## src/rtl/tlb_ctrl_pkg.sv

```systemverilog
// Shared definitions for the TLB controller: FSM encoding, invalidate codes,
// permission widths and the packed records passed between controller and entries.
package tlb_ctrl_pkg;

  // Controller states
  localparam logic [1:0] ST_IDLE  = 2'd0;
  localparam logic [1:0] ST_WALK  = 2'd1;
  localparam logic [1:0] ST_DRAIN = 2'd2;

  // Invalidate command driven to every entry
  localparam logic [1:0] INV_NONE  = 2'b00;
  localparam logic [1:0] INV_ALL   = 2'b01;
  localparam logic [1:0] INV_MATCH = 2'b10;

  // Permission widths: D-side carries PP[1:0], Ks, Kp; I-side only UserEx
  localparam int DTLB_PERM_W = 4;
  localparam int ITLB_PERM_W = 1;

  // Translation data captured from the walker into an entry
  typedef struct packed {
    logic [19:0] ppn;
    logic [1:0]  pp;
    logic        ks;
    logic        kp;
    logic        cacheable;
  } pte_t;

  // Per-entry lookup result; all fields are zero when the entry does not match
  typedef struct packed {
    logic        match;
    logic [31:0] pa;
    logic [1:0]  pp;
    logic        ks;
    logic        kp;
    logic        cacheable;
  } entry_out_t;

endpackage

```

## src/rtl/tlb_entry.sv

```systemverilog
// One fully-associative TLB entry: tag compare, fill and invalidate.
// The lookup vpn doubles as the invalidate-by-EA key when invalidate is INV_MATCH.
module tlb_entry
  import tlb_ctrl_pkg::*;
#(
  parameter bit INSTRUCTION = 1'b0
) (
  input  logic        clk,
  input  logic [1:0]  invalidate,
  input  logic [19:0] ea_vpn,
  input  logic        load,
  input  logic [19:0] new_vpn,
  input  pte_t        new_pte,
  output entry_out_t  out
);

  logic        valid;
  logic [19:0] tag;
  pte_t        pte;
  logic        match;

  // Invalidate has priority over fill; the controller never drives both at once
  always_ff @(posedge clk) begin
    if (invalidate == INV_ALL) begin
      valid <= 1'b0;
    end else if (invalidate == INV_MATCH) begin
      if (tag[5:0] == ea_vpn[5:0]) valid <= 1'b0;
    end else if (load) begin
      valid <= 1'b1;
      tag   <= new_vpn;
      pte   <= new_pte;
    end
  end

  // Outputs are zeroed on a miss so the controller can OR entries together
  always_comb begin
    match         = valid && (tag == ea_vpn);
    out           = '0;
    out.match     = match;
    out.pa        = match ? {pte.ppn, 12'h000} : 32'h0;
    out.pp        = (match && !INSTRUCTION) ? pte.pp : 2'b00;
    out.ks        = match && !INSTRUCTION && pte.ks;
    out.kp        = match && pte.kp;
    out.cacheable = match && pte.cacheable;
  end

endmodule

```

## src/rtl/tlb_or_reduce.sv

```systemverilog
// Parameterised OR of N per-entry result vectors. Entries zero their outputs
// on a non-match, so with at most one match the OR selects the hit entry.
module tlb_or_reduce #(
  parameter int N = 8,
  parameter int W = 1
) (
  input  logic [N-1:0][W-1:0] vec,
  output logic [W-1:0]        out
);

  // Fold every entry's vector into one result
  always_comb begin
    out = '0;
    for (int i = 0; i < N; i++) begin
      out = out | vec[i];
    end
  end

endmodule

```

## src/rtl/tlb_ctrl.sv

```systemverilog
// TLB controller: single-cycle lookup over ENTRIES entries, miss handling
// through a req/ack walker handshake with round-robin victim fill, and
// tlbia/tlbie sequencing. state and victim are exposed for observation.
module tlb_ctrl
  import tlb_ctrl_pkg::*;
#(
  parameter int   ENTRIES     = 8,
  parameter bit   INSTRUCTION = 1'b0,
  localparam int  RR_W        = $clog2(ENTRIES)
) (
  input  logic            clk,
  input  logic            reset,
  input  logic            req_valid,
  input  logic [31:0]     req_ea,
  output logic            hit,
  output logic [31:0]     pa,
  output logic [1:0]      pp,
  output logic            Ks,
  output logic            Kp,
  output logic            cacheable,
  output logic            busy,
  output logic            fault,
  input  logic            inval_all,
  input  logic            inval_ea_valid,
  input  logic [31:0]     inval_ea,
  output logic            walk_req,
  output logic [31:0]     walk_ea,
  input  logic            walk_ack,
  input  logic            walk_fault,
  input  logic [31:0]     walk_pa,
  input  logic [1:0]      walk_pp,
  input  logic            walk_Ks,
  input  logic            walk_Kp,
  input  logic            walk_cacheable,
  output logic [1:0]      state,
  output logic [RR_W-1:0] victim
);

  // Handshake: walk_req rises the cycle after a miss is accepted and stays
  // high until the cycle after walk_ack; walk_ack is a one-cycle strobe and
  // walk_ea is stable for the whole time walk_req is high.

  logic [1:0]             inv_code;
  logic                   inval_any;
  logic [19:0]            lookup_vpn;
  logic [19:0]            vpn;
  logic [RR_W-1:0]        rr;
  logic                   load;
  pte_t                   new_pte;
  entry_out_t [ENTRIES-1:0] entry_out;
  entry_out_t             sel;
  logic                   unused_bits;

  assign inval_any = inval_all | inval_ea_valid;

  // Invalidate command: reset and tlbia clear everything, tlbie clears by key
  always_comb begin
    inv_code = INV_NONE;
    if (!reset || inval_all) inv_code = INV_ALL;
    else if (inval_ea_valid) inv_code = INV_MATCH;
  end

  // tlbie borrows the lookup path to carry its key for one cycle
  assign lookup_vpn = (inv_code == INV_MATCH) ? inval_ea[31:12] : req_ea[31:12];

  // A fill only happens on a clean walker result with no invalidate in flight
  assign load = reset && (state == ST_WALK) && walk_ack && !walk_fault && !inval_any;

  assign new_pte = '{ppn: walk_pa[31:12], pp: walk_pp, ks: walk_Ks,
                     kp: walk_Kp, cacheable: walk_cacheable};

  for (genvar i = 0; i < ENTRIES; i++) begin : g_entry
    tlb_entry #(.INSTRUCTION(INSTRUCTION)) u_entry (
      .clk        (clk),
      .invalidate (inv_code),
      .ea_vpn     (lookup_vpn),
      .load       (load && (rr == RR_W'(i))),
      .new_vpn    (vpn),
      .new_pte    (new_pte),
      .out        (entry_out[i])
    );
  end

  tlb_or_reduce #(.N(ENTRIES), .W($bits(entry_out_t))) u_or (
    .vec (entry_out),
    .out (sel)
  );

  assign hit       = req_valid && sel.match && (inv_code != INV_MATCH);
  assign pa        = sel.pa;
  assign pp        = sel.pp;
  assign Ks        = sel.ks;
  assign Kp        = sel.kp;
  assign cacheable = sel.cacheable;

  assign busy     = (state != ST_IDLE);
  assign walk_req = busy;
  assign walk_ea  = {vpn, 12'h000};
  assign victim   = rr;

  // Miss FSM, round-robin victim pointer and the one-cycle fault pulse
  always_ff @(posedge clk) begin
    if (!reset) begin
      state <= ST_IDLE;
      rr    <= '0;
      fault <= 1'b0;
      vpn   <= '0;
    end else begin
      fault <= 1'b0;
      case (state)
        ST_IDLE: begin
          if (req_valid && !hit && !inval_any) begin
            state <= ST_WALK;
            vpn   <= req_ea[31:12];
          end
        end
        ST_WALK: begin
          if (walk_ack) begin
            state <= ST_IDLE;
            if (!inval_any) begin
              if (walk_fault) fault <= 1'b1;
              else            rr    <= rr + 1'b1;
            end
          end else if (inval_any) begin
            state <= ST_DRAIN;
          end
        end
        ST_DRAIN: begin
          if (walk_ack) state <= ST_IDLE;
        end
        default: state <= ST_IDLE;
      endcase
    end
  end

  // Page-offset bits play no part in translation
  assign unused_bits = ^{req_ea[11:0], inval_ea[11:0], walk_pa[11:0]};

endmodule

```

## config.mk

```make
export PLATFORM = ihp-sg13g2
export DESIGN_NAME = tlb_ctrl
export DESIGN_NICKNAME = d
export VERILOG_FILES = /design/src/rtl/tlb_ctrl_pkg.sv /design/src/rtl/tlb_entry.sv /design/src/rtl/tlb_or_reduce.sv /design/src/rtl/tlb_ctrl.sv
export SDC_FILE = /design/constraint.sdc
export NUM_CORES = 1
export LEC_CHECK = 0
export ABC_AREA = 1
export CAP_MARGIN = 15
export CORE_ASPECT_RATIO = 0.5
export CORE_MARGIN = 18
export CORE_UTILIZATION = 40
export CTS_BUF_LIST = sg13g2_buf_4
export DETAILED_ROUTE_END_ITERATION = 8
export DONT_BUFFER_PORTS = 1
export PLACE_DENSITY = 0.6
export SLEW_MARGIN = 20
export SYNTH_ARGS = -nofsm -noshare
export SYNTH_HDL_FRONTEND = slang
export SYNTH_SLANG_ARGS = --single-unit
```

## constraint.sdc

```tcl
create_clock -name clk -period 4.92 [get_ports clk]
set_input_delay 0.246 -clock clk [delete_from_list [all_inputs] [get_ports clk]]
set_output_delay 0.246 -clock clk [all_outputs]
set_load 0.05 [all_outputs]
```

Word level (Yosys, flattened, before mapping)

Cells that the tools add are included.

$add $sub $neg: 1
Eq/ne operators: 39
Multiplexer cells: 49
Bitwise logic cells: 15
Reductions and logical operators: 84

Operator list:

| kind                                                  | number |
|---|---|
| OR 38 bit                                             | 7 |
| two-way mux 32 bit                                    | 8 |
| == test 20 bit                                        | 8 |
| == test 6 bit                                         | 8 |
| logical AND 1 bit                                     | 48 |
| two-way mux 2 bit                                     | 14 |
| AND reduction 3 bit                                   | 9 |
| two-way mux 1 bit                                     | 25 |
| two-way mux 20 bit                                    | 1 |
| AND reduction 2 bit                                   | 9 |
| nonzero test 2 bit                                    | 9 |
| inequality test 2 x 1 -> 1 bit, second input constant | 8 |
| == test 3 bit, second input constant                  | 4 |
| NOT 1 bit                                             | 7 |
| == test 3 x 2 -> 1 bit, second input constant         | 2 |
| inequality test 2 bit, second input constant          | 3 |
| one-hot mux 2 bit (3 select lines)                    | 1 |
| == test 2 x 1 -> 1 bit, second input constant         | 2 |
| == test 2 bit, second input constant                  | 2 |
| logical NOT 1 bit                                     | 4 |
| AND reduction 4 bit                                   | 1 |
| OR reduction 4 bit                                    | 1 |
| adder 3 x 1 -> 3 bit, second input constant           | 1 |
| == test 3 x 1 -> 1 bit, second input constant         | 1 |
| 5 further kinds                                       | 5 |

Bits in registers: 394
Input bits: 108
Output and inout port bits: 78
Word-level logic and storage cells: 248

Longest topological paths before layout

Gate-level depths: netlist (run 1).

Word-level depth: 22
Mapped depth: 23
Gate-level depth less buffers: 18

Cells and area by module

From an unflattened synthesis (run 1), not the netlist that was laid out.

Cells, all modules: 2,970
Area, all modules: 44,126.2 um2

By module, submodules not included:

| module        | instances | cells each | area each (um2) | sequential area each (um2) |
|---|---|---|---|---|
| tlb_entry     | 8         | 273        | 4,499.7         | 2,253.5 |
| tlb_or_reduce | 1         | 532        | 5,033.1         | 0.0 |
| tlb_ctrl      | 1         | 254        | 3,095.4         | 1,273.7 |

Worst setup path after synthesis (run 1)

OpenSTA, ideal clock, no wires.

Path kind: input -> output
From: input reset
To: output pa[21]
Data arrival time: 1,928 ps
Required time: 4,674 ps
Slack: 2,746 ps
Cell stages on the path: 19
Path buffers: 7
Cells stage by stage: buf_16 > nand2_2 > buf_8 > nor2b_2 > buf_8 > buf_16 > nand2_2 > nand2_1 > buf_8 > xnor2_1 > nor2_1 > nand2_1 > nor2_1 > nand3_1 > buf_4 > buf_1 > nor2b_1 > a21oi_1 > nand4_1

Word-level cells in the longest chain between the ends: 15
Elaborated cells between the ends (all ways): 36
Classes of those cells: eq/ne: 9; mux: 10; bitwise: 7; reduce/logical: 10

RTL lines:

| item                   | line                | RTL |
|---|---|---|
| start: declaration     | tlb_ctrl.sv:12      | `input logic reset,` |
| logical NOT 1 bit (*)  | --                  |  |
| logical OR 1 bit (*)   | tlb_ctrl.sv:59      | `if (!reset \|\| inval_all) inv_code = INV_ALL;` |
| two-way mux 2 bit (*)  | tlb_ctrl.sv:59      |  |
| == test 2 bit (*)      | tlb_ctrl.sv:64      | `assign lookup_vpn = (inv_code == INV_MATCH) ? inval_ea[31:12] : req_ea[31:12];` |
| two-way mux 20 bit (*) | tlb_ctrl.sv:64      |  |
| == test 20 bit         | tlb_entry.sv:37     | `match = valid && (tag == ea_vpn);` |
| logical AND 1 bit      | tlb_entry.sv:37     |  |
| two-way mux 32 bit     | tlb_entry.sv:40     | `out.pa = match ? {pte.ppn, 12'h000} : 32'h0;` |
| OR 38 bit (6 in a row) | tlb_or_reduce.sv:15 | `out = out \| vec[i];` |
| OR 38 bit (*)          | tlb_or_reduce.sv:15 |  |
| end: declaration       | tlb_ctrl.sv:16      | `output logic [31:0] pa,` |

Mark *: on every way between the ends. The rest lies on a longest branch, timed or not.

Final worst setup path (run 1)

From: input reset
To: output pa[24]

The elaborated chain is that of the path after synthesis.

==> flow_metrics.tcl, run 1 <==
set metrics [dict create \
    fp-row-count 56 \
    slew_headroom_pct 71.34 \
    synthTopCellsByArea "dfrbpq_1 (53%), nand2_1 (13%), o21ai_1 (8.3%)" \
    power_frac_comb_pct 4.9 \
    tritoncts "done" \
    drive_gt1_share_pct 5.352 \
    syn2layout_area_growth_pct 13.07 \
    path_clk_slew_ns 0.05 \
    ant_nets 0 \
    synth_cell_types 30 \
    power_frac_seq_pct 71.4 \
    slowest_delay_ns 0.42 \
    gp_congestion 0.4915 \
    clock_sinks 394 \
    status "finished, violations left" \
    rr_worst_depth 16 \
    dr.first_iter.drc_count 709 \
    start_util_pct 40.20 \
    synth-seq-area-share_pct 53.39 \
    hp-start "inval_all" \
    instances_no_fill 2971 \
    drv_fanout 1 \
    numPortBuffers 0 \
    p_sw_share_pct 17.23 \
    slew_violations 0 \
    fin_area_sq_um 40880 \
    syn_area_sq_um 36150 \
    hpwl_microns 60430 \
    fin_util_pct 45.46 \
    r2r-start "state[0]" \
    tightestPinTransition_ns 0.7186 \
    die_x_microns 461.2 \
    yosys_warnings 1 \
    rsz0062_at_grt "no" \
    taps 0 \
    cp.arrival_ns 3.98 \
    clk_path_buf_depth 3 \
    r2r_end "g_entry[6].u_entry.tag[12]" \
    placed_cell_area_sq_um 38620 \
    grt_pass1_wl_microns 120100 \
    p_per_area_nw_per_um2 147.9 \
    h-tree-depth 4 \
    ys_seq_elements 394 \
    wl_per_cell_microns 27.04 \
    end_kind "output pin" \
    required_ns 4.67 \
    syn_area_per_cell_sq_um 15.16 \
    switchingPower_mw 1.042 \
    cp_top_family "buffers and inverters" \
    hold_end "state[0]" \
    worstSetupPathType "in -> out" \
    dr.pass1.iters 4 \
    cp_max_fo 8 \
    start_kind "primary input" \
    p_leak_nw 3200 \
    drt-total-wl_microns 80330 \
    dieArea_sq_um 114600 \
    tns_ns 0 \
    holdPathStages 4 \
    drc 0 \
    fp.dieH_microns 248.6 \
    cts_resized 0 \
    grt_overflow 0 \
    report.final.setup_viol 0 \
    min_path_type "in -> reg" \
    ff2ff_setup_slack_ns 1.96 \
    coreArea_sq_um 89920 \
    path_cells "dlygate4sd3_1 -> buf_1 -> buf_1 -> inv_2 -> nor2_1 -> nand3_1 -> nand2_1 -> buf_1 -> nor2_1 -> nor3_1 -> nand2_1 -> nor2_1 -> nand3_1 -> inv_2 -> buf_1 -> buf_1 -> a22oi_1 -> nand4_1 -> buf_1" \
    fin_crit_sh_pct 85.82 \
    final_cell_mix "nand2_1 (645), dfrbpq_1 (394), tiehi (394)" \
    diodes 0 \
    synth_top_area_share_pct 53.39 \
    clock_latency_ns 0.47 \
    antenna_found_initial 0 \
    io_pins 186 \
    first_global_vias 16830 \
    final_common_cell "nand2_1" \
    maxCapViolCount 0 \
    layout.nets 3051 \
    slowest_stage "dlygate4sd3_1" \
    vias 16550 \
    crit_top_cell "buf_1" \
    finalClockSkew_ns 0.02551 \
    max_freq_mhz 236.8 \
    cts-root-buf "buf_4" \
    clock_power_share_pct 23.8 \
    holdWs_ns 0.06043 \
    hold_viol_final 0 \
    dp_cells 2803 \
    syn_inst 2384 \
    violations "max-fanout violations" \
    grt_max_degree 25 \
    crit_buf_inv 9 \
    routed_via_density 5.569 \
    cts_buffers 81 \
    period_needed_ns 4.222 \
    intPower_mw 5.002 \
    grt_usage_pct 8.956 \
    irDropWorstVdd_v 0.005266 \
    synth_area_leader_cell "dfrbpq_1" \
]
[worst reg2reg max path, stage delays in order (launching register included)]
cell	delay [ns]
dfrbpq_1	0.34
inv_1	0.10
nor2_1	0.12
nand2_1	0.11
nor2_1	0.31
inv_1	0.10
nor2_1	0.10
inv_1	0.13
nor2_2	0.12
nand2_1	0.09
nor2b_1	0.40
buf_1	0.21
buf_1	0.21
buf_1	0.18
buf_1	0.20
nand2_1	0.08
o21ai_1	0.05
[per-layer routing]
metal	vias up	wire length (microns)	GRT usage, %
Metal1	8709	-	-
Metal2	7572	40020	20.35
Metal3	263	38160	15.77
Metal4	2	2132	0.1588
Metal5	-	13	0
[synth_stat cells]
cell      count
nand2_1     645
dfrbpq_1    394
o21ai_1     329
nor2_1      167
inv_1       157
a21oi_1     105
nand3_1      90
buf_1        85
nand2_2      54
nand2b_1     53
a22oi_1      51
buf_2        50
nor2b_1      50
xnor2_1      44
nand4_1      25
buf_4        18
buf_8        17
nand3b_1     12
nor3_1        9
inv_2         8
a221oi_1      6
nand2b_2      4
nor2_2        3
buf_16        2
a21o_1        1
and3_1        1
nor2b_2       1
tiehi         1
tielo         1
xor2_1        1
[through the flow]
step | total power [mW] | setup slack, ns
2_1_floorplan | 4.589 | 2.746
3_3_place_gp | 4.630 | 1.205
3_5_place_dp | 4.630 | 1.158
4_1_cts | 6.059 | 0.7187
5_1_grt | 6.234 | 0.3507
6_report | 6.047 | 0.6976
[area by class of cell]
class	count	area [sq um]
multi-input combinational	1651	14100
timing repair buffer	232	2175
tie	418	3034
clock buffer	81	1176
sequential	394	19300
fill	5530	49040
inverter	165	912.6
clock inverter	30	179.6
[how the worst max path moves through the flow]
stage / startpoint / cells after the start / to
floorplan: reset / 19 / pa[21]
global route: reset / 19 / pa[24]
finish: reset / 19 / pa[24]
CTS: reset / 17 / pa[24]
global placement: reset / 16 / vpn[0]
detailed placement: reset / 16 / vpn[0]
[cells by family after synthesis]
| group | count (synthesis) | synth area share [%] |
|---|---|---|
| flip-flops | 394 | 53.39 |
| AO/OA/AOI/OAI | 492 | 12.70 |
| buffers and inverters | 337 | 7.569 |
| other | 2 | 0.04015 |
| AND/OR/NAND/NOR | 1114 | 24.49 |
| XOR/XNOR | 45 | 1.807 |
[what timing repair did]
action,in CTS,in global routing
hold endpoints to repair,148,25
hold buffers,48,6
setup buffers,0,0
[sequential cells by signal (all words and copies together) (netlist names)]
signal	cells
vpn	20
g_entry.u_entry.valid	8
state	2
victim	3
g_entry.u_entry.pte	200
g_entry.u_entry.tag	160
fault	1
[power groups by stage]
stage                     clock network, mW  registers, mW  logic [mW]
after global placement                    0           4.38       0.252
after floorplan                           0           4.37       0.217
after CTS                              1.46           4.31       0.284
final                                  1.44           4.32       0.294
after global routing                   1.59           4.31       0.329
after detailed placement                  0           4.38       0.253
Power figures use the tool's default switching activity.
==> run 2: changes to the inputs <==
Settings changed: ABC_AREA 1 to default, ABC_CLOCK_PERIOD_IN_PS from default to 4920.
==> flow_metrics.tcl, run 2 <==
set metrics [dict create \
    synth-main-ff-cell "dfrbpq_1" \
    layout.nets 2399 \
    hpwl_microns 60250 \
    total_power_mw 6.008 \
    start_util_pct 40.79 \
    biggestRegsByFlops "g_entry.u_entry.pte x200, g_entry.u_entry.tag x160, vpn x20" \
    slew_violations 0 \
    p_leak_nw 3320 \
    p_per_area_nw_per_um2 146.2 \
    die_x_microns 467.4 \
    synth-compound-area-share_pct 6.803 \
    ys_seq_elements 394 \
    drive_gt1_share_pct 4.442 \
    antenna_found_initial 0 \
    cts-root-buf "buf_4" \
    synthTopCellsByArea "dfrbpq_1 (52%), mux2_1 (18%), xnor2_1 (3.4%)" \
    drv_fanout 2 \
    placed_cell_area_sq_um 38950 \
    dr.pass1.iters 4 \
    r2r-start "g_entry[6].u_entry.tag[5]" \
    top_register "g_entry.u_entry.pte" \
    numPortBuffers 0 \
    slew_headroom_pct 68.63 \
    wl_per_cell_microns 35.19 \
    tightestPinTransition_ns 0.7867 \
    syn_area_per_cell_sq_um 20.20 \
    multi_input_area_sq_um 15300 \
    coreArea_sq_um 91240 \
    clock_power_share_pct 23.7 \
    cp_max_fo 8 \
    clock_sinks 394 \
    power_frac_comb_pct 4.3 \
    drt-total-wl_microns 81610 \
    clk_path_buf_depth 3 \
    report.final.setup_viol 0 \
    hold_viol_final 0 \
    synth_xor_area_share_pct 6.202 \
    cts_buffers 81 \
    path_cells "nand3b_1 -> buf_1 -> buf_1 -> buf_1 -> mux2_1 -> a22oi_1 -> and4_1 -> and2_1 -> buf_1 -> buf_1 -> a221oi_1 -> nand4_1" \
    synth_comb_area_leader "multiplexers" \
    vias 14090 \
    p_sw_share_pct 16.27 \
    yosys_warnings 1 \
    intPower_mw 5.028 \
    rr_worst_depth 9 \
    diodes 0 \
    drc 0 \
    postCtsSetupBuffers 0 \
    syn_inst 1842 \
    io_pins 186 \
    syn2layout_area_growth_pct 10.42 \
    cts_resized 0 \
    yosysMostFrequentCell "dfrbpq_1" \
    synth-seq-area-share_pct 51.87 \
    fin_area_sq_um 41090 \
    min_path_type "in -> reg" \
    switchingPower_mw 0.9775 \
    required_ns 4.67 \
    period_needed_ns 3.535 \
    hold_end "vpn[4]" \
    start_kind "primary input" \
    path_clk_slew_ns 0.05 \
    slowest_delay_ns 0.62 \
    fp-row-count 56 \
    first_global_vias 14880 \
    clock_latency_ns 0.46 \
    final_cell_mix "dfrbpq_1 (394), tiehi (394), mux2_1 (371)" \
    hp-start "req_ea[16]" \
    taps 0 \
    status "finished, violations left" \
    h-tree-depth 4 \
    grt_overflow 0 \
    ff2ff_setup_slack_ns 2.28 \
    dr_wl_metal4_microns 2046 \
    max_freq_mhz 282.9 \
    finalClockSkew_ns 0.02295 \
    gp_congestion 0.4666 \
    dr.first_iter.drc_count 677 \
    synth_commonest_cells "dfrbpq_1 (394), mux2_1 (371), buf_1 (131), a22oi_1 (89), xnor2_1 (87)" \
    crit_top_cell "buf_1" \
    power_frac_seq_pct 72.0 \
    tritoncts "done" \
    rsz0062_at_grt "no" \
    synthMuxAreaShare_pct 18.30 \
    grt_max_degree 34 \
    cp.arrival_ns 3.29 \
    irDropWorstVdd_v 0.003096 \
    slowest_stage "nand4_1" \
    dieArea_sq_um 117600 \
    ant_nets 0 \
    fillCellCount 5320 \
    fp.dieH_microns 251.7 \
    routed_via_density 6.075 \
    metal3_length_microns 39420 \
    grt_usage_pct 8.822 \
    tns_ns 0 \
    synth_top_area_share_pct 51.87 \
    largest_reg_flops 200 \
    grt_pass1_wl_microns 117400 \
    violations "max-fanout violations" \
    end_kind "output pin" \
    r2r_end "vpn[11]" \
    maxCapViolCount 0 \
    synth_cell_types 37 \
    metal2_length_microns 40070 \
    synth_area_leader_cell "dfrbpq_1" \
    synthSimpleGateAreaFrac_pct 9.810 \
    fin_crit_sh_pct 71.85 \
    holdPathStages 3 \
    seq_area_sq_um 19300 \
    syn_area_sq_um 37220 \
    worstSetupPathType "in -> out" \
]
## run 2: changes by cell type in the layout (fill, tap and decap cells not counted), moves of 38 or more
cell	before	now
mux2_1	0	371
nand3_1	90	14
o21ai_1	329	57
xor2_1	1	72
a21oi_1	105	22
a221oi_1	6	55
xnor2_1	44	87
nand2_2	54	0
buf_1	177	119
nand2_1	645	74
nor2_1	167	30
a22oi_1	51	89
and2_1	0	68
inv_1	180	102
## run 2: worst max path at each step
stage | start | endpoint | slack, ns
after detailed placement | reset | pa[28] | 1.29
final | inval_all | pa[25] | 1.38
after floorplan | reset | pa[12] | 2.71
after global placement | reset | pa[25] | 1.33
after global routing | inval_all | pa[25] | 1.15
after CTS | reset | pa[28] | 1.29
## run 2: layout make-up
class	instances	share of cell area (%)
clock inverters	30	0.4327
flip-flops and latches	394	46.97
inverters	80	1.060
clock buffers	81	2.861
multi-input cells	1147	37.24
repair buffers	169	4.053
tie cells	418	7.382
## run 2: metal layers
metal	up-vias	global-route usage, %	share of wire, %
Metal3	276	15.53	48
Metal5	-	0.02880	0.088
Metal2	6597	19.95	49
Metal4	2	0.2096	2.5
Metal1	7212	-	-
## run 2: power by group through the flow
stage | Combinational, mW | Clock (mW) | Sequential [mW]
3_3_place_gp | 0.206 | 0 | 4.39
2_1_floorplan | 0.217 | 0 | 4.38
3_5_place_dp | 0.207 | 0 | 4.39
6_report | 0.257 | 1.43 | 4.33
4_1_cts | 0.243 | 1.44 | 4.33
5_1_grt | 0.283 | 1.57 | 4.32
## run 2: critical path, delay by kind of cell
kind,cells,cell delay [ns]
and+or+nand+nor,4,1.30
buffers and inverters,5,1.00
AOI/OAI and AO/OA,2,0.41
muxes,1,0.32
## run 2: cells by family after synthesis
group | after synthesis
other cells | 2
compound gates | 227
simple gates | 386
xor+xnor | 159
mux | 375
buf+inv | 299
flops | 394
## run 2: repair_timing
action,4_1_cts,5_1_grt
endpoints found under the setup margin,0,0
endpoints found under the hold margin,221,19
hold buffers,41,7
## run 2: through the flow
stage	utilization [%]	setup WS, ns	hold WS, ns	std cells
4_1_cts	44.91	1.287	0.003604	2311
6_report	45.04	1.385	0.07091	2319
2_1_floorplan	-	2.706	0.2873	2258
3_5_place_dp	42.69	1.293	0.3086	2159
5_1_grt	45.04	1.153	0.01789	2319
3_3_place_gp	42.69	1.333	0.3009	2159
